[config.mk]
export PLATFORM = ihp-sg13g2
export DESIGN_NAME = scs8hd_o21a_capture
export DESIGN_NICKNAME = d
export VERILOG_FILES = /design/src/rtl/scs8hd_o21a_capture.sv
export SDC_FILE = /design/constraint.sdc
export NUM_CORES = 1
export LEC_CHECK = 0
export BUFFER_PORTS_ARGS = -buffer_cell sg13g2_buf_2
export CAP_MARGIN = 20
export CELL_PAD_IN_SITES_DETAIL_PLACEMENT = 2
export CELL_PAD_IN_SITES_GLOBAL_PLACEMENT = 2
export CORE_UTILIZATION = 38
export CTS_BUF_LIST = sg13g2_buf_4 sg13g2_buf_8 sg13g2_buf_16
export DETAILED_ROUTE_END_ITERATION = 8
export PLACE_DENSITY = 0.93
export SYNTH_ARGS = -nofsm -noshare
export SYNTH_HDL_FRONTEND = slang
export SYNTH_SLANG_ARGS = --single-unit
[constraint.sdc]
create_clock -name CLK -period 3.9 [get_ports CLK]
set_clock_uncertainty 0.2 [all_clocks]
set_input_delay 0.78 -clock CLK [delete_from_list [all_inputs] [get_ports CLK]]
set_output_delay 0.78 -clock CLK [all_outputs]
set_load 0.02 [all_outputs]
[src/rtl/scs8hd_o21a_capture.sv]
// OR-AND (o21a) lane array feeding a 2-entry skid buffer with a toggle counter
// and a scan chain threaded through the HEAD and SKID words.
module scs8hd_o21a_capture #(
  parameter int WIDTH = 4,
  parameter int CNT_W = 8
) (
`ifdef SC_USE_PG_PIN
  input  logic             vpwr,
  input  logic             vgnd,
  input  logic             vpb,
  input  logic             vnb,
`endif
  input  logic             CLK,
  input  logic             RESET,
  input  logic [WIDTH-1:0] A1,
  input  logic [WIDTH-1:0] A2,
  input  logic [WIDTH-1:0] B1,
  input  logic             IN_VALID,
  output logic             IN_READY,
  output logic [WIDTH-1:0] X,
  output logic             OUT_VALID,
  input  logic             OUT_READY,
  input  logic             SCE,
  input  logic             SCD,
  output logic             SCQ,
  output logic [CNT_W-1:0] TOG_CNT,
  output logic             TOG_SAT
);

  typedef enum logic [1:0] {EMPTY, ONE, TWO} state_t;

  state_t             state_p1, state_d;
  logic [WIDTH-1:0]   head_p1, head_d;
  logic [WIDTH-1:0]   skid_p1, skid_d;
  logic [WIDTH-1:0]   last_p1;
  logic [CNT_W-1:0]   cnt_p1;
  logic               in_ready_p1;
  logic [WIDTH-1:0]   word_p0;
  logic               accept, pop, vld_p1;

  function automatic logic [CNT_W-1:0] sat_inc(input logic [CNT_W-1:0] v);
    return (v == {CNT_W{1'b1}}) ? v : v + CNT_W'(1);
  endfunction

  // ---- stage p0: combinational lane function and handshake qualification
  assign word_p0 = (A1 | A2) & B1;
  assign vld_p1  = (state_p1 != EMPTY);
  assign accept  = IN_VALID & in_ready_p1 & ~SCE & ~RESET;
  assign pop     = vld_p1 & OUT_READY & ~SCE & ~RESET;

  always_comb begin
    state_d = state_p1;
    head_d  = head_p1;
    skid_d  = skid_p1;
    if (SCE) begin
      // Scan shifts the storage chain while the handshake state is frozen.
      head_d = {head_p1[WIDTH-2:0], SCD};
      skid_d = {skid_p1[WIDTH-2:0], head_p1[WIDTH-1]};
    end else begin
      case (state_p1)
        EMPTY: if (accept) begin
          state_d = ONE;
          head_d  = word_p0;
        end
        ONE: begin
          if (accept && pop) begin
            head_d = word_p0;
          end else if (accept) begin
            state_d = TWO;
            skid_d  = word_p0;
          end else if (pop) begin
            state_d = EMPTY;
          end
        end
        TWO: if (pop) begin
          state_d = ONE;
          head_d  = skid_p1;
        end
        default: state_d = EMPTY;
      endcase
    end
  end

  // ---- stage p1: storage, ready flag and toggle statistics
  always_ff @(posedge CLK) begin
    if (RESET) begin
      state_p1    <= EMPTY;
      head_p1     <= '0;
      skid_p1     <= '0;
      last_p1     <= '0;
      cnt_p1      <= '0;
      in_ready_p1 <= 1'b1;
    end else begin
      state_p1    <= state_d;
      head_p1     <= head_d;
      skid_p1     <= skid_d;
      in_ready_p1 <= (state_d != TWO);
      if (accept) begin
        last_p1 <= word_p0;
        if (word_p0 != last_p1) cnt_p1 <= sat_inc(cnt_p1);
      end
    end
  end

  assign IN_READY  = in_ready_p1;
  assign X         = head_p1;
  assign OUT_VALID = vld_p1;
  assign SCQ       = skid_p1[WIDTH-1];
  assign TOG_CNT   = cnt_p1;
  assign TOG_SAT   = (cnt_p1 == {CNT_W{1'b1}});

endmodule

[ihp-sg13g2_excerpts/config.mk]
# Excerpt of ihp-sg13g2/config.mk
# A value set with ?= is a default, which the design's own settings replace.
export DONT_USE_CELLS += \
sg13g2_lgcp_1 \
sg13g2_sighold \
sg13g2_slgcp_1 \
sg13g2_dfrbp_2
export IO_PLACER_V ?= Metal2
export IO_PLACER_H ?= Metal3
export CORE_MARGIN ?= 17.5
export PLACE_DENSITY ?= 0.65
export MIN_ROUTING_LAYER    ?= Metal2
export MAX_ROUTING_LAYER    ?= Metal5
[ihp-sg13g2_excerpts/tech.lef]
# Excerpt of ihp-sg13g2/lef/sg13g2_tech.lef
LAYER Metal2
  TYPE ROUTING ;
  DIRECTION VERTICAL ;
  PITCH 0.48 ;
  WIDTH 0.20 ;
END Metal2
LAYER Metal3
  TYPE ROUTING ;
  DIRECTION HORIZONTAL ;
  PITCH 0.42 ;
  WIDTH 0.20 ;
END Metal3
LAYER Metal4
  TYPE ROUTING ;
  DIRECTION VERTICAL ;
  PITCH 0.48 ;
  WIDTH 0.20 ;
END Metal4
LAYER Metal5
  TYPE ROUTING ;
  DIRECTION HORIZONTAL ;
  PITCH 0.42 ;
  WIDTH 0.20 ;
END Metal5
# Excerpt of ihp-sg13g2/lef/sg13g2_stdcell.lef
SITE CoreSite
  CLASS CORE ;
  SIZE 0.48 BY 3.78 ;
END CoreSite
[ihp-sg13g2_excerpts/setRC.tcl]
# Excerpt of ihp-sg13g2/setRC.tcl
# kohm/um and pF/um, for estimates until the routed wires are extracted.
set_layer_rc -layer Metal2 -resistance 2.53519E-03 -capacitance 1.69121E-04
set_layer_rc -layer Metal3 -resistance 1.54329E-03 -capacitance 1.82832E-04
set_layer_rc -layer Metal4 -resistance 6.31424E-04 -capacitance 1.66454E-04
set_layer_rc -layer Metal5 -resistance 6.84051E-04 -capacitance 8.57431E-05
set_wire_rc -signal -resistance 2.07259E-03 -capacitance 1.73072E-04
set_wire_rc -clock -resistance 2.48603E-03 -capacitance 1.44812E-04
[ihp-sg13g2_excerpts/cells.lib]
/* An excerpt, not the whole library; the values are those that the flow read. Cells: for some kinds
   of gate, the type with the most total area after synthesis of the first run. It also covers part
   of the worst setup path after synthesis of the first run. Some of that path's arcs have their
   delay table, with only the index points near the path's slews and loads. Other cells, attributes
   and tables are omitted. */
/* ihp-sg13g2/lib/sg13g2_stdcell_typ_1p20V_25C.lib */
library (sg13g2_stdcell_typ_1p20V_25C) {
  delay_model : table_lookup;
  capacitive_load_unit (1,pf);
  leakage_power_unit : "1pW";
  time_unit : "1ns";
  voltage_unit : "1V";
  nom_temperature : 25;
  nom_voltage : 1.2;
  operating_conditions (sg13g2_stdcell_typ_1p20V_25C) {
    process : 1;
    temperature : 25;
    voltage : 1.2;
  }
  lu_table_template (TIMING_DELAY_7x7ds1) {
    variable_1 : input_net_transition;
    variable_2 : total_output_net_capacitance;
  }
  cell (sg13g2_a21oi_1) {
    area : 9.072;
    cell_leakage_power : 114.477;
    pin (Y) {
      direction : "output";
      function : "!((A1*A2)+B1)";
      max_capacitance : 0.3;
    }
    pin (A1) {
      direction : "input";
      capacitance : 0.00301392;
    }
    pin (A2) {
      direction : "input";
      capacitance : 0.00304949;
    }
    pin (B1) {
      direction : "input";
      capacitance : 0.00287829;
    }
  }
  cell (sg13g2_buf_8) {
    area : 23.5872;
    pin (X) {
      direction : "output";
      function : "A";
      max_capacitance : 2.4;
      timing () {
        related_pin : "A";
        timing_sense : positive_unate;
        timing_type : combinational;
        cell_rise (TIMING_DELAY_7x7ds1) {
          index_1 ("0.0966, 0.174, 0.3294");
          index_2 ("0.001, 0.1872, 0.312");
          values ( \
            "0.0936785, 0.167695, 0.211413", \
            "0.118276, 0.194256, 0.23788", \
            "0.153844, 0.234287, 0.277558" \
          );
        }
      }
    }
    pin (A) {
      direction : "input";
      capacitance : 0.00856578;
    }
  }
  cell (sg13g2_dfrbpq_1) {
    area : 48.9888;
    cell_leakage_power : 510.516;
    pin (Q) {
      direction : "output";
      function : "IQ";
      max_capacitance : 0.3;
    }
    pin (CLK) {
      direction : "input";
      capacitance : 0.00276968;
    }
    pin (D) {
      direction : "input";
      capacitance : 0.00141962;
    }
    pin (RESET_B) {
      direction : "input";
      capacitance : 0.00508666;
    }
    ff (IQ,IQN) {
      clear : "RESET_B'";
      clocked_on : "CLK";
      next_state : "D";
    }
  }
  cell (sg13g2_nor2_1) {
    area : 7.2576;
    cell_leakage_power : 82.9235;
    pin (Y) {
      direction : "output";
      function : "!(A+B)";
      max_capacitance : 0.3;
    }
    pin (A) {
      direction : "input";
      capacitance : 0.00304068;
    }
    pin (B) {
      direction : "input";
      capacitance : 0.00291906;
    }
  }
  cell (sg13g2_nor4_2) {
    area : 21.7728;
    pin (Y) {
      direction : "output";
      function : "!(A+B+C+D)";
      max_capacitance : 0.6;
      timing () {
        related_pin : "A";
        timing_sense : negative_unate;
        timing_type : combinational;
        cell_rise (TIMING_DELAY_7x7ds1) {
          index_1 ("0.0186, 0.0966");
          index_2 ("0.001, 0.0468, 0.078");
          values ( \
            "0.111204, 0.386114, 0.570494", \
            "0.13666, 0.41212, 0.597162" \
          );
        }
      }
    }
    pin (A) {
      direction : "input";
      capacitance : 0.00575888;
    }
    pin (B) {
      direction : "input";
      capacitance : 0.00571716;
    }
    pin (C) {
      direction : "input";
      capacitance : 0.00567206;
    }
    pin (D) {
      direction : "input";
      capacitance : 0.00553397;
    }
  }
  cell (sg13g2_o21ai_1) {
    area : 9.072;
    cell_leakage_power : 126.64;
    pin (Y) {
      direction : "output";
      function : "!((A1+A2)*B1)";
      max_capacitance : 0.3;
      timing () {
        related_pin : "A1";
        timing_sense : negative_unate;
        timing_type : combinational;
        cell_rise (TIMING_DELAY_7x7ds1) {
          index_1 ("0.0186, 0.0966");
          index_2 ("0.001, 0.0234, 0.039");
          values ( \
            "0.0668415, 0.223627, 0.330984", \
            "0.0953483, 0.256032, 0.363672" \
          );
        }
      }
    }
    pin (A1) {
      direction : "input";
      capacitance : 0.00337155;
    }
    pin (A2) {
      direction : "input";
      capacitance : 0.0033406;
    }
    pin (B1) {
      direction : "input";
      capacitance : 0.00320963;
    }
  }
  cell (sg13g2_xnor2_1) {
    area : 14.5152;
    pin (Y) {
      direction : "output";
      function : "!(A^B)";
      max_capacitance : 0.3;
      timing () {
        related_pin : "B";
        timing_sense : non_unate;
        timing_type : combinational;
        cell_fall (TIMING_DELAY_7x7ds1) {
          index_1 ("0.174, 0.3294");
          index_2 ("0.001, 0.0234, 0.039");
          values ( \
            "0.0833229, 0.204682, 0.272579", \
            "0.103702, 0.256029, 0.332223" \
          );
        }
      }
    }
    pin (A) {
      direction : "input";
      capacitance : 0.00562179;
    }
    pin (B) {
      direction : "input";
      capacitance : 0.00508831;
    }
  }
}
### Yosys cells after proc, flatten, opt, wreduce, memory -nomap -nowiden

Index checks and enable logic that the tools add are counted.

| word-level totals | value |
|---|---|
| register bits | 23 |
| output and inout port bits | 16 |
| latch bits | 0 |
| memory bits (writable) | 0 |
| bits in read-only memories | 0 |
| memories kept | 0 |
| bits of input ports | 18 |
| logic and storage cells | 51 |

| cells by class | value |
|---|---|
| divide/modulo/power cells | 0 |
| bitwise logic cells | 11 |
| multiply operators | 0 |
| add/subtract/negate cells | 1 |
| equal/unequal tests | 9 |
| shift-type cells | 0 |
| muxes and demuxes | 15 |
| $lt $le $gt $ge | 0 |
| reductions and logical operators | 9 |

Operator list:

| operator | count |
|---|---|
| 4-bit 2-to-1 mux | 7 |
| 2-bit 2-to-1 mux | 6 |
| 4-bit case mux with 3 select lines | 1 |
| 3-bit != test (second input constant) | 3 |
| 8-bit by 1-bit adder with 8-bit output (second input constant) | 1 |
| 8-bit equality test (second input constant) | 1 |
| 1-bit AND | 6 |
| 2-bit case mux with 3 select lines | 1 |
| 3-bit AND reduction | 2 |
| 2-bit nonzero test | 3 |
| 4-bit AND | 1 |
| 2-bit != test (second input constant) | 2 |
| 4-bit != test | 1 |
| 4-bit bitwise OR | 1 |
| 4-bit AND reduction | 1 |
| 4-bit nonzero test | 1 |
| 1-bit NOT | 3 |
| 2-bit by 1-bit equality test with 1-bit output (second input constant) | 1 |
| 2-bit equality test (second input constant) | 1 |
| 2-bit zero test | 1 |
| 1-bit logical AND | 1 |

### Longest topological paths before layout

Gate-level depths: netlist of the first run.

| depth | value |
|---|---|
| word-level depth | 10 |
| gate-level depth with buffers | 6 |
| depth with buffers taken out | 5 |

### Worst setup path after synthesis of the first run

Ideal clock, no wire load.

| timing path | value |
|---|---|
| path type | input port to flip-flop |
| from | input A1[1] |
| to | register cnt_p1[6], in the netlist TOG_CNT[6] |
| setup time | 138 ps |
| stages on the path | 6 |
| data arrival time | 1544 ps |
| path slack | 2018 ps |
| path buffers | 1 |
| data required time | 3562 ps |
| cell sequence | o21ai_1 -> xnor2_1 -> nor4_2 -> buf_8 -> nor2_2 -> a221oi_1 |

| between the ends | value |
|---|---|
| cells in the longest elaborated chain, start to end | 4 |

RTL lines:

| element | RTL line | text |
|---|---|---|
| start, declared | 15 | `input logic [WIDTH-1:0] A1,` |
| 4-bit bitwise OR | 46 | `assign word_p0 = (A1 \| A2) & B1;` |
| 4-bit AND | 46 |  |
| 4-bit != test | 100 | `if (word_p0 != last_p1) cnt_p1 <= sat_inc(cnt_p1);` |
| 3-bit AND reduction (no line) | n/a |  |
| end signal, assigned | 100 |  |
| end, declared | 36 | `logic [CNT_W-1:0] cnt_p1;` |

Every way passes these cells.
A chain may end at the register's enable or synchronous reset.

### Final worst setup path of the first run

| timing path | value |
|---|---|
| from | input A1[3] |
| to | register cnt_p1[6], in the netlist TOG_CNT[6] |

Same word-level chain as after synthesis.

### Cells and area after synthesis of the first run, for the excerpt's cell types

Cells by type:

| cell type | count | area (um2) |
|---|---|---|
| dfrbpq_1 | 23 | 1126.7 |
| o21ai_1 | 23 | 208.7 |
| nor2_1 | 18 | 130.6 |
| a21oi_1 | 13 | 117.9 |
| buf_8 | 4 | 94.3 |
| xnor2_1 | 4 | 58.1 |
| nor4_2 | 2 | 43.5 |
| types not in the excerpt (25) | 85 | 878.1 |
| total | 172 | 2658.1 |

### Slew, load and delay along the worst setup path after synthesis of the first run

Ideal clock, no wire load.

| launch | value |
|---|---|
| path type | input port to flip-flop |
| input arrival | 0.7800 ns |

Arcs:

| cell type | pins | edges | input transition (ns) | load capacitance (pF) | cell delay (ns) |
|---|---|---|---|---|---|
| o21ai_1 | A1 to Y | fall to rise | 0.0000 | 0.0145 | 0.1543 |
| xnor2_1 | B to Y | rise to fall | 0.1764 | 0.0058 | 0.1099 |
| nor4_2 | A to Y | fall to rise | 0.0623 | 0.0172 | 0.2228 |
| buf_8 | A to X | rise to rise | 0.2058 | 0.0334 | 0.1389 |
| nor2_2 | B to Y | rise to fall | 0.0384 | 0.0030 | 0.0275 |
| a221oi_1 | A1 to Y | fall to rise | 0.0181 | 0.0014 | 0.1103 |

| at the end point | value |
|---|---|
| data arrival time | 1.5437 ns |
| data required time | 3.5620 ns |
| path slack | 2.0183 ns |

==> summary.txt, run 1 <==
STA
  – Final period utilization: 53.6%
  – Hold Fails Final Rpt: 0
  – Min Tclk post-route: 2.09 ns
  – Max-slew headroom: 88.1%
  – Fin. max-slew vios: 0
  – RSZ-0062 raised after global routing: no
  – Fmax: 478 MHz
  – # setup viols final: 0
  – Setup TNS: 0 ns
  – Slew at the pin with the worst max-slew slack: between 0.2 and 0.3 ns
  – Max-fanout violation count: 0

Drt
  – Final wirelength: 5.42 mm
  – Mean number of vias per cell: 5.55
  – Antenna Nets Post-Route: 0
  – Metal2 Wirelength: 3.00 mm
  – First DRT Iteration DRCs: 81
  – First-pass DRT Iterations: 5
  – Metal3 WL: between 2 and 2.5 mm
  – Vias post-DR: 1299
  – Routed WL per cell: 23.1 um
  – WL Metal4: 6 um
  – # DRC: 0

Yosys
  – Top_reg_cell synth: dfrbpq_1
  – Mapped cell area: 2660 um^2
  – Netlist cell types: 32
  – Biggest area consumer among synthesized cells: dfrbpq_1
  – Ys Warns: 1
  – Top cells by area, synth: dfrbpq_1 42%, o21ai_1 7.8%, nor2_1 4.9%, a21oi_1 4.4%, mux2_1 4.1%
  – Area share of the largest cell type after synthesis: 42.4%
  – Post-synthesis sequential area ratio: between 40 and 50%
  – Cell count after synthesis: 172
  – Seq cells post-synth: 23
  – Synthesized area per cell: 15.5 um^2

Critical path
  – Crit. End Element: register
  – CP Class: in2reg
  – Crit path arrival time: roughly 2.0 ns
  – Startpoint Class: input pin
  – Critical path's slowest cell: nor4_2
  – CP cell instances: buf_2 > o21ai_1 > xnor2_1 > nor4_2 > buf_1 > nor2_2 > a221oi_1
  – Max Fanout on Critical Path: 8
  – Critical Path RT: between 3 and 4 ns
  – Largest stage delay, worst path: 0.30 ns

Final layout
  – Layout Cell Area excl Fill: between 3000 and 4000 um^2
  – Filler cells: 460
  – Share of layout cells above drive strength 1: 20.5%
  – Area Overhead vs Synth: 18.0%
  – Diode count: 0
  – Final net count: roughly 250

Clock network
  – Number of buffers created by CTS: 5
  – Clk sinks: 23
  – CTS tree: done
  – H-tree Lvls: 2
  – Setup bufs post-CTS: 0
  – Quantity of gates resized following cts: 0
  – Reg clk slew, reported paths: 0.05 ns
  – CTS max path bufs: 2
  – Worst skew pair latency: about 0.20 ns
  – CTS root buf: buf_4
  – Cts hold-fix bufs: 0

Die
  – I/O Pins: 34
  – Die Ht: between 100 and 150 um
  – Die width: 119 um
  – Tap cells: 0
  – Initial core utilization: 40.3%
  – Std cell rows: 21
  – Core Region: roughly 6600 um^2
  – Die area: 14100 um^2

GRT
  – Metal2 global-route usage: 14.6%
  – Largest net degree at the start of global routing: 9
  – Metal3 GRT Util: 9.01%
  – Number of global-route vias before repair: 1439
  – Total global-route track usage: 5.73%
  – Initial antenna violation count: 0
  – First-pass GRT wire length: 9.05 mm
  – Total grt overflow: 0
  – GR Util Metal4: 0%
  – GRT Max-Usage Layer: Metal2

Placed design
  – IO Port Bufs: 33
  – RePlAce Congestion: 0.550
  – Post-Place Cell Area: between 3000 and 4000 um^2
  – Post-DP HPWL: 4.33 mm

Outcome
  – Outcome: finished clean

Job
  – Max cap viols: 0

Power
  – Worst vdd ir: 0.676 mV
  – Leak pwr: 219 nW
  – Overall power: ~480 uW
  – Pwr Density: 155 nW/um^2

Hold path
  – Hold Crit Class: reg2reg
## state kept, by name (all words and copies together) (netlist names)
| name | flops |
|---|---|
| skid_p1 | 4 |
| last_p1 | 4 |
| X | 4 |
| state_p1 | 2 |
| IN_READY | 1 |
| TOG_CNT | 8 |
## synthesized netlist by cell type (3+ instances only)
| library cell | count |
|---|---|
| a21oi_1 | 13 |
| and3_1 | 3 |
| buf_1 | 4 |
| buf_8 | 4 |
| dfrbpq_1 | 23 |
| inv_1 | 8 |
| mux2_1 | 6 |
| nand2_1 | 11 |
| nand2b_1 | 4 |
| nand3_1 | 4 |
| nand3b_1 | 7 |
| nand4_1 | 4 |
| nor2_1 | 18 |
| nor2b_1 | 6 |
| nor3_1 | 10 |
| o21ai_1 | 23 |
| or3_2 | 3 |
| xnor2_1 | 4 |
## kinds of logic after synthesis
| family | count (synthesis) | synth area share [%] |
|---|---|---|
| other cells | 1 | 0.273 |
| buf+inv | 17 | 6.62 |
| compound gates | 39 | 13.7 |
| mux | 7 | 4.85 |
| xor+xnor | 4 | 2.18 |
| simple gates | 81 | 30.0 |
| flops | 23 | 42.4 |
## layer usage
layer	part of all wire [%]	vias to the layer above
Metal1	-	722
Metal2	55	575
Metal3	45	2
Metal4	0.11	0
Metal5	0	-
## power breakdown
group | total, mW | switching [mW] | internal [mW]
Clock | 0.103 | 0.0551 | 0.0481
Combinational | 0.0508 | 0.0296 | 0.0211
Sequential | 0.331 | 0.00451 | 0.326
## worst paths after layout
check	from	end	slack [ns]	depth (start not counted)
min reg2reg	last_p1[3]$_SDFFE_PP0P_	last_p1[3]$_SDFFE_PP0P_	0.13	2
max reg2reg	TOG_CNT[0]$_SDFFE_PP0P_	TOG_CNT[4]$_SDFFE_PP0P_	2.48	5
max	A1[3]	TOG_CNT[6]$_SDFFE_PP0P_	1.81	7
min	last_p1[3]$_SDFFE_PP0P_	last_p1[3]$_SDFFE_PP0P_	0.13	2
## worst max-delay path, delay by kind of cell
kind / cells / cell delay, ns
AOI/OAI and AO/OA: 2 / 0.38
and+or+nand+nor: 2 / 0.35
buffers and inverters: 2 / 0.30
xor gates and xnor gates: 1 / 0.15
## per-stage QoR
| stage | hold slack (ns) | setup slack (ns) | utilization (%) | instances |
|---|---|---|---|---|
| after global placement | 0.112 | 1.65 | 46.4 | 228 |
| final | 0.127 | 1.81 | 47.6 | 234 |
| after floorplan | 0.0926 | 2.02 | - | 194 |
| after detailed placement | 0.120 | 1.58 | 46.4 | 228 |
| after CTS | 0.132 | 1.78 | 47.6 | 234 |
| after global routing | 0.149 | 1.69 | 47.6 | 234 |
## layout make-up
type | instances | area, um^2 | area share, %
Sequential cell | 23 | 1130 | 35.9
Clock inverter | 1 | 5.44 | 0.174
Tie cell | 23 | 167 | 5.32
Clock buffer | 5 | 72.6 | 2.31
Multi-Input combinational cell | 131 | 1350 | 43.0
Inverter | 8 | 43.5 | 1.39
Timing Repair Buffer | 43 | 372 | 11.9
## layout by cell type (no fill, tap or decap), types with 5 or more instances in the layout
| cell type | n |
|---|---|
| nor2b_1 | 6 |
| buf_4 | 5 |
| nand2_1 | 11 |
| buf_1 | 10 |
| nor2_1 | 18 |
| nand3b_1 | 7 |
| mux2_1 | 6 |
| buf_2 | 33 |
| dfrbpq_1 | 23 |
| inv_1 | 9 |
| tiehi | 23 |
| a21oi_1 | 13 |
| nor3_1 | 10 |
| o21ai_1 | 23 |
Power figures use the tool's default switching activity.
==> run 2: changes to the inputs <==
- ABC_AREA: unset -> 1
- CORE_UTILIZATION: 38 -> 34
- PLACE_DENSITY: 0.93 -> 0.88
- clock period: 3.9 -> 2.06 ns (I/O delays scaled with it)
==> summary.txt, run 2 <==
Drt
  – Vias post-DR: 1330 (was 1299)
  – WL Metal4: 0 um (was 6 um)
  – Antenna Nets Post-Route: 0 (unchanged)
  – Metal2 Wirelength: 3.11 mm (was 3.00 mm)
  – Mean number of vias per cell: 5.22 (was 5.55)
  – Metal3 WL: 2.46 mm (was 2.41 mm)
  – First DRT Iteration DRCs: 47 (was 81)
  – First-pass DRT Iterations: 4 (was 5)
  – Routed WL per cell: 21.9 um (was 23.1 um)
  – Final wirelength: 5.58 mm (was 5.42 mm)
  – # DRC: 0 (unchanged)

STA
  – Hold Fails Final Rpt: 0 (unchanged)
  – Fmax: 568 MHz
  – RSZ-0062 raised after global routing: no (unchanged)
  – Fin. max-slew vios: 0 (unchanged)
  – Setup TNS: 0 ns (unchanged)
  – Slew at the pin with the worst max-slew slack: 0.234 ns (was 0.298 ns)
  – # setup viols final: 0 (unchanged)
  – Min Tclk post-route: around 1.8 ns
  – Final period utilization: 85.4%
  – Worst Slack Setup Final: 0.301 ns (was 1.81 ns)
  – Max-fanout violation count: 0 (unchanged)
  – Max-slew headroom: 90.7% (was 88.1%)

Clock network
  – CTS max path bufs: 2 (unchanged)
  – Clk sinks: 23 (unchanged)
  – Number of buffers created by CTS: 5 (unchanged)
  – Cts hold-fix bufs: 0 (unchanged)
  – Worst skew pair latency: 0.20 ns (about the same)
  – Setup bufs post-CTS: 0 (unchanged)
  – CTS tree: done (unchanged)
  – Quantity of gates resized following cts: 0 (unchanged)
  – H-tree Lvls: 2 (unchanged)
  – CTS root buf: buf_4 (unchanged)
  – Reg clk slew, reported paths: 0.05 ns (about the same)

Final layout
  – Final net count: 274 (was 253)
  – Area Overhead vs Synth: 20.5% (was 18.0%)
  – Commonest non-fill, non-tap cell in the layout: buf_2 (unchanged)
  – Max FFs per register: 8 (unchanged)
  – Most frequent cells in the layout: 33 x buf_2, 28 x nor2_1, 24 x inv_1, 24 x a21oi_1 (was 33 x buf_2, 23 x dfrbpq_1, 23 x tiehi, 23 x o21ai_1, 18 x nor2_1)
  – Share of layout cells above drive strength 1: 22.4% (was 20.5%)
  – Diode count: 0 (unchanged)

Power
  – Int Power: 762 uW (was 395 uW)
  – Sw frac: 19.5% (was 18.4%)
  – Sw power: 185 uW (was 89.2 uW)
  – Leak pwr: 256 nW (was 219 nW)
  – Sequential power share: 67.1% (was 68.2%)
  – Worst vdd ir: 2.74 mV (was 0.676 mV)
  – Comb power frac: 12.5% (was 10.5%)
  – Pwr Density: 302 nW/um^2 (was 155 nW/um^2)
  – Clk pwr share: 20.4% (was 21.3%)
  – Overall power: 948 uW (was 485 uW)

Yosys
  – Synthesized area per cell: 13.6 um^2 (was 15.5 um^2)
  – Netlist cell types: 25 (was 32)
  – Biggest area consumer among synthesized cells: dfrbpq_1 (unchanged)
  – Cell count after synthesis: 191 (was 172)
  – Post-synth top cells: 28 x nor2_1, 24 x a21oi_1, 23 x dfrbpq_1, 23 x inv_1, 19 x o21ai_1 (was 23 x dfrbpq_1, 23 x o21ai_1, 18 x nor2_1)
  – Post-synthesis sequential area ratio: 43.3% (was 42.4%)
  – Seq cells post-synth: 23 (unchanged)
  – Mapped cell area: 2600 um^2 (was 2660 um^2)
  – Top_reg_cell synth: dfrbpq_1 (unchanged)
  – Top cells by area, synth: dfrbpq_1 43%, a21oi_1 8.4%, nor2_1 7.8%, o21ai_1 6.6%, inv_1 4.8% (was dfrbpq_1 42%, o21ai_1 7.8%, nor2_1 4.9%, a21oi_1 4.4%, mux2_1 4.1%)
  – Ys Warns: 1 (unchanged)
  – Area share of the largest cell type after synthesis: 43.3% (was 42.4%)
  – Count leader, synth: nor2_1

Critical path
  – Number of buffers and inverters on the critical path: 2 (unchanged)
  – Crit. End Element: output pin (was register)
  – CP cell instances: nand2_2 > nor3_2 > nand2_2 > nor2_2 > nand2b_2 > inv_1 > buf_2 (was buf_2 > o21ai_1 > xnor2_1 > nor4_2 > buf_1 > nor2_2 > a221oi_1)
  – Critical path's slowest cell: dfrbpq_1 (was nor4_2)
  – Startpoint Class: register (was input pin)
  – CP Class: reg2out (was in2reg)
  – Crit path arrival time: 1.15 ns (was 1.95 ns)
  – Max Fanout on Critical Path: 8 (unchanged)
  – CP dominant cell by count: nand2_2
  – Critical Path RT: 1.45 ns (was 3.76 ns)
  – Largest stage delay, worst path: 0.24 ns (was 0.30 ns)
  – Top cell family by delay on the critical path: simple AND/OR/NAND/NOR gates (was compound AO/OA/AOI/OAI gates)

Die
  – Die width: 122 um (was 119 um)
  – I/O Pins: 34 (unchanged)
  – Tap cells: 0 (unchanged)
  – Std cell rows: 22 (was 21)
  – Initial core utilization: 36.0% (was 40.3%)
  – Die area: 15000 um^2 (was 14100 um^2)
  – Die Ht: 122 um (was 119 um)
  – Core Region: 7220 um^2 (was 6590 um^2)

Placed design
  – Pre-CTS setup slack: 0.360 ns (was 1.58 ns)
  – Post-DP HPWL: 4.55 mm (was 4.33 mm)
  – RePlAce Congestion: 0.518 (was 0.550)
  – IO Port Bufs: 33 (unchanged)

GRT
  – Total global-route track usage: 5.26% (was 5.73%)
  – First-pass GRT wire length: 9.10 mm (was 9.05 mm)
  – Total grt overflow: 0 (unchanged)
  – Largest net degree at the start of global routing: 9 (unchanged)
  – Initial antenna violation count: 0 (unchanged)
  – Number of global-route vias before repair: 1478 (was 1439)

Hold path
  – Hold Crit Class: reg2reg (unchanged)

Job
  – Max cap viols: 0 (unchanged)

Outcome
  – Outcome: finished clean (unchanged)
run 2: cell types whose count changed after synthesis, moves of 4 or more:
cell	change
nand3b_1	-7
nor2_1	+10
nand2_2	+5
o21ai_1	-4
nand2_1	+6
mux2_1	-6
inv_1	+15
a21oi_1	+11
run 2: metrics by stage:
stage               instance area [um^2]  hold slack [ns]  std cells  utilization [%]
floorplan                           2760           0.0792        213                -
detailed placement                  3060            0.101        249             42.3
global placement                    3060           0.0947        249             42.3
finish                              3130            0.110        255             43.4
CTS                                 3130            0.114        255             43.4
global route                        3130            0.134        255             43.4
run 2: power by group through the flow:
| stage | clock network (mW) | logic, mW | registers, mW |
|---|---|---|---|
| finish | 0.193 | 0.119 | 0.636 |
| global route | 0.218 | 0.135 | 0.637 |
| CTS | 0.198 | 0.120 | 0.636 |
| detailed placement | 0 | 0.119 | 0.644 |
| global placement | 0 | 0.116 | 0.643 |
| floorplan | 0 | 0.0738 | 0.647 |
run 2: cell families (layout without fill, tap and decap cells):
kind of cell,after synthesis,in the layout,share of synthesized area (%)
AND/OR/NAND/NOR,85,85,28.8
buffers and inverters,32,74,8.72
other,1,23,0.279
flip-flops,23,23,43.3
XOR/XNOR,7,7,3.91
AO/OA/AOI/OAI,43,43,15.0
run 2: final cells by class:
| type | count | area, um^2 |
|---|---|---|
| clock buffer | 5 | 72.6 |
| clock inverter | 1 | 5.44 |
| fill | 528 | 4090 |
| inverter | 27 | 165 |
| multi-input combinational | 135 | 1240 |
| sequential | 23 | 1130 |
| tie | 23 | 167 |
| timing repair buffer | 41 | 357 |
run 2: layer usage:
metal   part of all wire, %  global-route usage (%)
Metal2                   56                    13.7
Metal3                   44                    8.07
Metal4                    0                       0
Metal5                    0                       0
run 2: final timing paths:
| path | depth (start not counted) | start | slack, ns | endpoint |
|---|---|---|---|---|
| worst max-delay path | 7 | TOG_CNT[0]$_SDFFE_PP0P_ | 0.30 | TOG_SAT |
| worst min-delay path | 2 | last_p1[0]$_SDFFE_PP0P_ | 0.11 | last_p1[0]$_SDFFE_PP0P_ |
| worst max register to register | 8 | TOG_CNT[0]$_SDFFE_PP0P_ | 0.62 | TOG_CNT[4]$_SDFFE_PP0P_ |
| worst min register to register | 2 | last_p1[0]$_SDFFE_PP0P_ | 0.11 | last_p1[0]$_SDFFE_PP0P_ |
run 2: worst reg2reg max path, stage by stage (launching register included):
cell and delay [ns]:
dfrbpq_1 0.24, nand2_2 0.09, nor3_2 0.15, nand2_2 0.11, nor2_2 0.08, nand2b_2 0.13, nand3_1 0.16, nand2_1 0.08
a21oi_1 0.07
==> run 3: changes to the inputs <==
- RECOVER_POWER: unset -> 25
==> summary.txt, run 3 (synthesis results as in run 2) <==
Outcome
  – Outcome: finished clean (unchanged)

STA
  – Fin Hold WS: 0.110 ns (about the same)
  – Setup TNS: 0 ns (unchanged)
  – Fin. max-slew vios: 0 (unchanged)
  – Final period utilization: 85.4% (about the same)
  – Worst Slack Setup Final: 0.301 ns (about the same)
  – RSZ-0062 raised after global routing: no (unchanged)
  – # setup viols final: 0 (unchanged)
  – Min Tclk post-route: 1.76 ns (about the same)
  – Fmax: 569 MHz (was 568 MHz)
  – Hold Fails Final Rpt: 0 (unchanged)
  – Max-fanout violation count: 0 (unchanged)
  – Slew at the pin with the worst max-slew slack: 0.232 ns (was 0.234 ns)
  – Max-slew headroom: 90.8% (was 90.7%)

Critical path
  – Crit path arrival time: 1.15 ns (about the same)
  – Worst Setup SP: TOG_CNT[0]$_SDFFE_PP0P_ (unchanged)
  – R2r setup slk: 0.62 ns (about the same)
  – Crit path to: TOG_SAT (unchanged)
  – Reg2Reg Depth: 8 (unchanged)
  – Critical path's slowest cell: dfrbpq_1 (unchanged)
  – Critical R2R Launch: TOG_CNT[0]$_SDFFE_PP0P_ (unchanged)
  – CP cell instances: nand2_2 > nor3_2 > nand2_2 > nor2_2 > nand2b_2 > inv_1 > buf_2 (unchanged)
  – Startpoint Class: register (unchanged)
  – CP Class: reg2out (unchanged)
  – CP dominant cell by count: nand2_2 (unchanged)
  – Crit. End Element: output pin (unchanged)
  – Largest stage delay, worst path: 0.24 ns (about the same)
  – R2r endpoint: TOG_CNT[4]$_SDFFE_PP0P_ (unchanged)
  – Max Fanout on Critical Path: 8 (unchanged)
  – Critical Path RT: 1.45 ns (about the same)

Drt
  – Metal3 WL: 2.47 mm (was 2.46 mm)
  – Vias post-DR: 1327 (was 1330)
  – Final wirelength: 5.55 mm (was 5.58 mm)
  – First-pass DRT Iterations: 4 (unchanged)
  – Routed WL per cell: 21.8 um (was 21.9 um)
  – WL Metal4: 0 um (unchanged)
  – # DRC: 0 (unchanged)
  – Antenna Nets Post-Route: 0 (unchanged)
  – Mean number of vias per cell: 5.20 (was 5.22)
  – Metal2 Wirelength: 3.08 mm (was 3.11 mm)
  – First DRT Iteration DRCs: 48 (was 47)

GRT
  – Total grt overflow: 0 (unchanged)
  – Largest net degree at the start of global routing: 9 (unchanged)
  – Total global-route track usage: 5.26% (unchanged)
  – Number of global-route vias before repair: 1478 (unchanged)
  – First-pass GRT wire length: 9.10 mm (unchanged)
  – Initial antenna violation count: 0 (unchanged)

Placed design
  – Placed Cells: 249 (unchanged)
  – IO Port Bufs: 33 (unchanged)
  – RePlAce Congestion: 0.518 (unchanged)
  – Post-DP HPWL: 4.55 mm (unchanged)
  – Pre-CTS setup slack: 0.360 ns (unchanged)
  – Post-Place Cell Area: 3060 um^2 (unchanged)

Clock network
  – Reg clk slew, reported paths: 0.05 ns (about the same)
  – CTS max path bufs: 2 (unchanged)
  – Quantity of gates resized following cts: 0 (unchanged)
  – Cts hold-fix bufs: 0 (unchanged)
  – CTS root buf: buf_4 (unchanged)
  – Number of buffers created by CTS: 5 (unchanged)
  – CTS tree: done (unchanged)
  – Clk sinks: 23 (unchanged)
  – Worst skew pair latency: 0.20 ns (about the same)
  – H-tree Lvls: 2 (unchanged)
  – Setup bufs post-CTS: 0 (unchanged)

Die
  – Core Region: 7220 um^2 (unchanged)
  – Die area: 15000 um^2 (unchanged)
  – Tap cells: 0 (unchanged)
  – Initial core utilization: 36.0% (unchanged)
  – Std cell rows: 22 (unchanged)
  – Die width: 122 um (unchanged)
  – I/O Pins: 34 (unchanged)
  – Die Ht: 122 um (unchanged)

Hold path
  – WHS Path Cells: 2 (unchanged)
  – Hold Crit Class: reg2reg (unchanged)

Final layout
  – Commonest non-fill, non-tap cell in the layout: nor2_1 (was buf_2)
  – Area Overhead vs Synth: 19.9% (was 20.5%)
  – Final net count: 274 (unchanged)
  – Max FFs per register: 8 (unchanged)
  – Core Util, Final: 43.1% (was 43.4%)
  – Diode count: 0 (unchanged)
  – Share of layout cells above drive strength 1: 18.8% (was 22.4%)
  – Layout Cell Area excl Fill: 3120 um^2 (was 3130 um^2)
  – Filler cells: 533 (was 528)
  – Most frequent cells in the layout: 28 x nor2_1, 24 x inv_1, 24 x a21oi_1, 24 x buf_2 (was 33 x buf_2, 28 x nor2_1, 24 x inv_1, 24 x a21oi_1)
  – Non-Filler Instances: 255 (unchanged)

Power
  – Leak pwr: 256 nW (about the same)
  – Overall power: 946 uW (was 948 uW)
  – Pwr Density: 303 nW/um^2 (was 302 nW/um^2)
  – Worst vdd ir: 3.00 mV (was 2.74 mV)

Job
  – Max cap viols: 0 (unchanged)
-- run 3: changes by cell type in the layout (fill, tap and decap cells not counted) --
cell / previous run / this run
buf_2: 33 / 24
buf_1: 8 / 17
-- run 3: layout make-up --
class	instances	area, um^2	share of cell area [%]
multi-input combinational	135	1240	39.8
sequential	23	1130	36.1
timing repair buffer	41	341	10.9
tie	23	167	5.36
inverter	27	165	5.30
clock buffer	5	72.6	2.33
clock inverter	1	5.44	0.175
-- run 3: where the power goes --
part / internal, mW / switching, mW / total (mW)
Combinational: 0.0437 / 0.0734 / 0.117
Sequential: 0.626 / 0.00971 / 0.636
Clock: 0.0911 / 0.102 / 0.193
Total: 0.761 / 0.185 / 0.946
-- run 3: worst min path at each step --
stage	slack, ns	start	endpoint
floorplan	0.08	last_p1[1]$_SDFFE_PP0P_	last_p1[1]$_SDFFE_PP0P_
global placement	0.09	last_p1[1]$_SDFFE_PP0P_	last_p1[1]$_SDFFE_PP0P_
detailed placement	0.10	last_p1[0]$_SDFFE_PP0P_	last_p1[0]$_SDFFE_PP0P_
CTS	0.11	last_p1[0]$_SDFFE_PP0P_	last_p1[0]$_SDFFE_PP0P_
global route	0.13	last_p1[0]$_SDFFE_PP0P_	last_p1[0]$_SDFFE_PP0P_
finish	0.11	last_p1[0]$_SDFFE_PP0P_	last_p1[0]$_SDFFE_PP0P_
-- run 3: critical path, delay by kind of cell (launching register included) --
| kind | cells | cell delay [ns] |
|---|---|---|
| buffers and inverters | 2 | 0.15 |
| DFF | 1 | 0.24 |
| and+or+nand+nor | 5 | 0.56 |
-- run 3: per-layer routing --
metal	GRT usage (%)	vias up	share of wire, %
Metal2	13.7	585	55
Metal5	0	-	0
Metal1	-	742	-
Metal3	8.07	0	45
Metal4	0	0	0
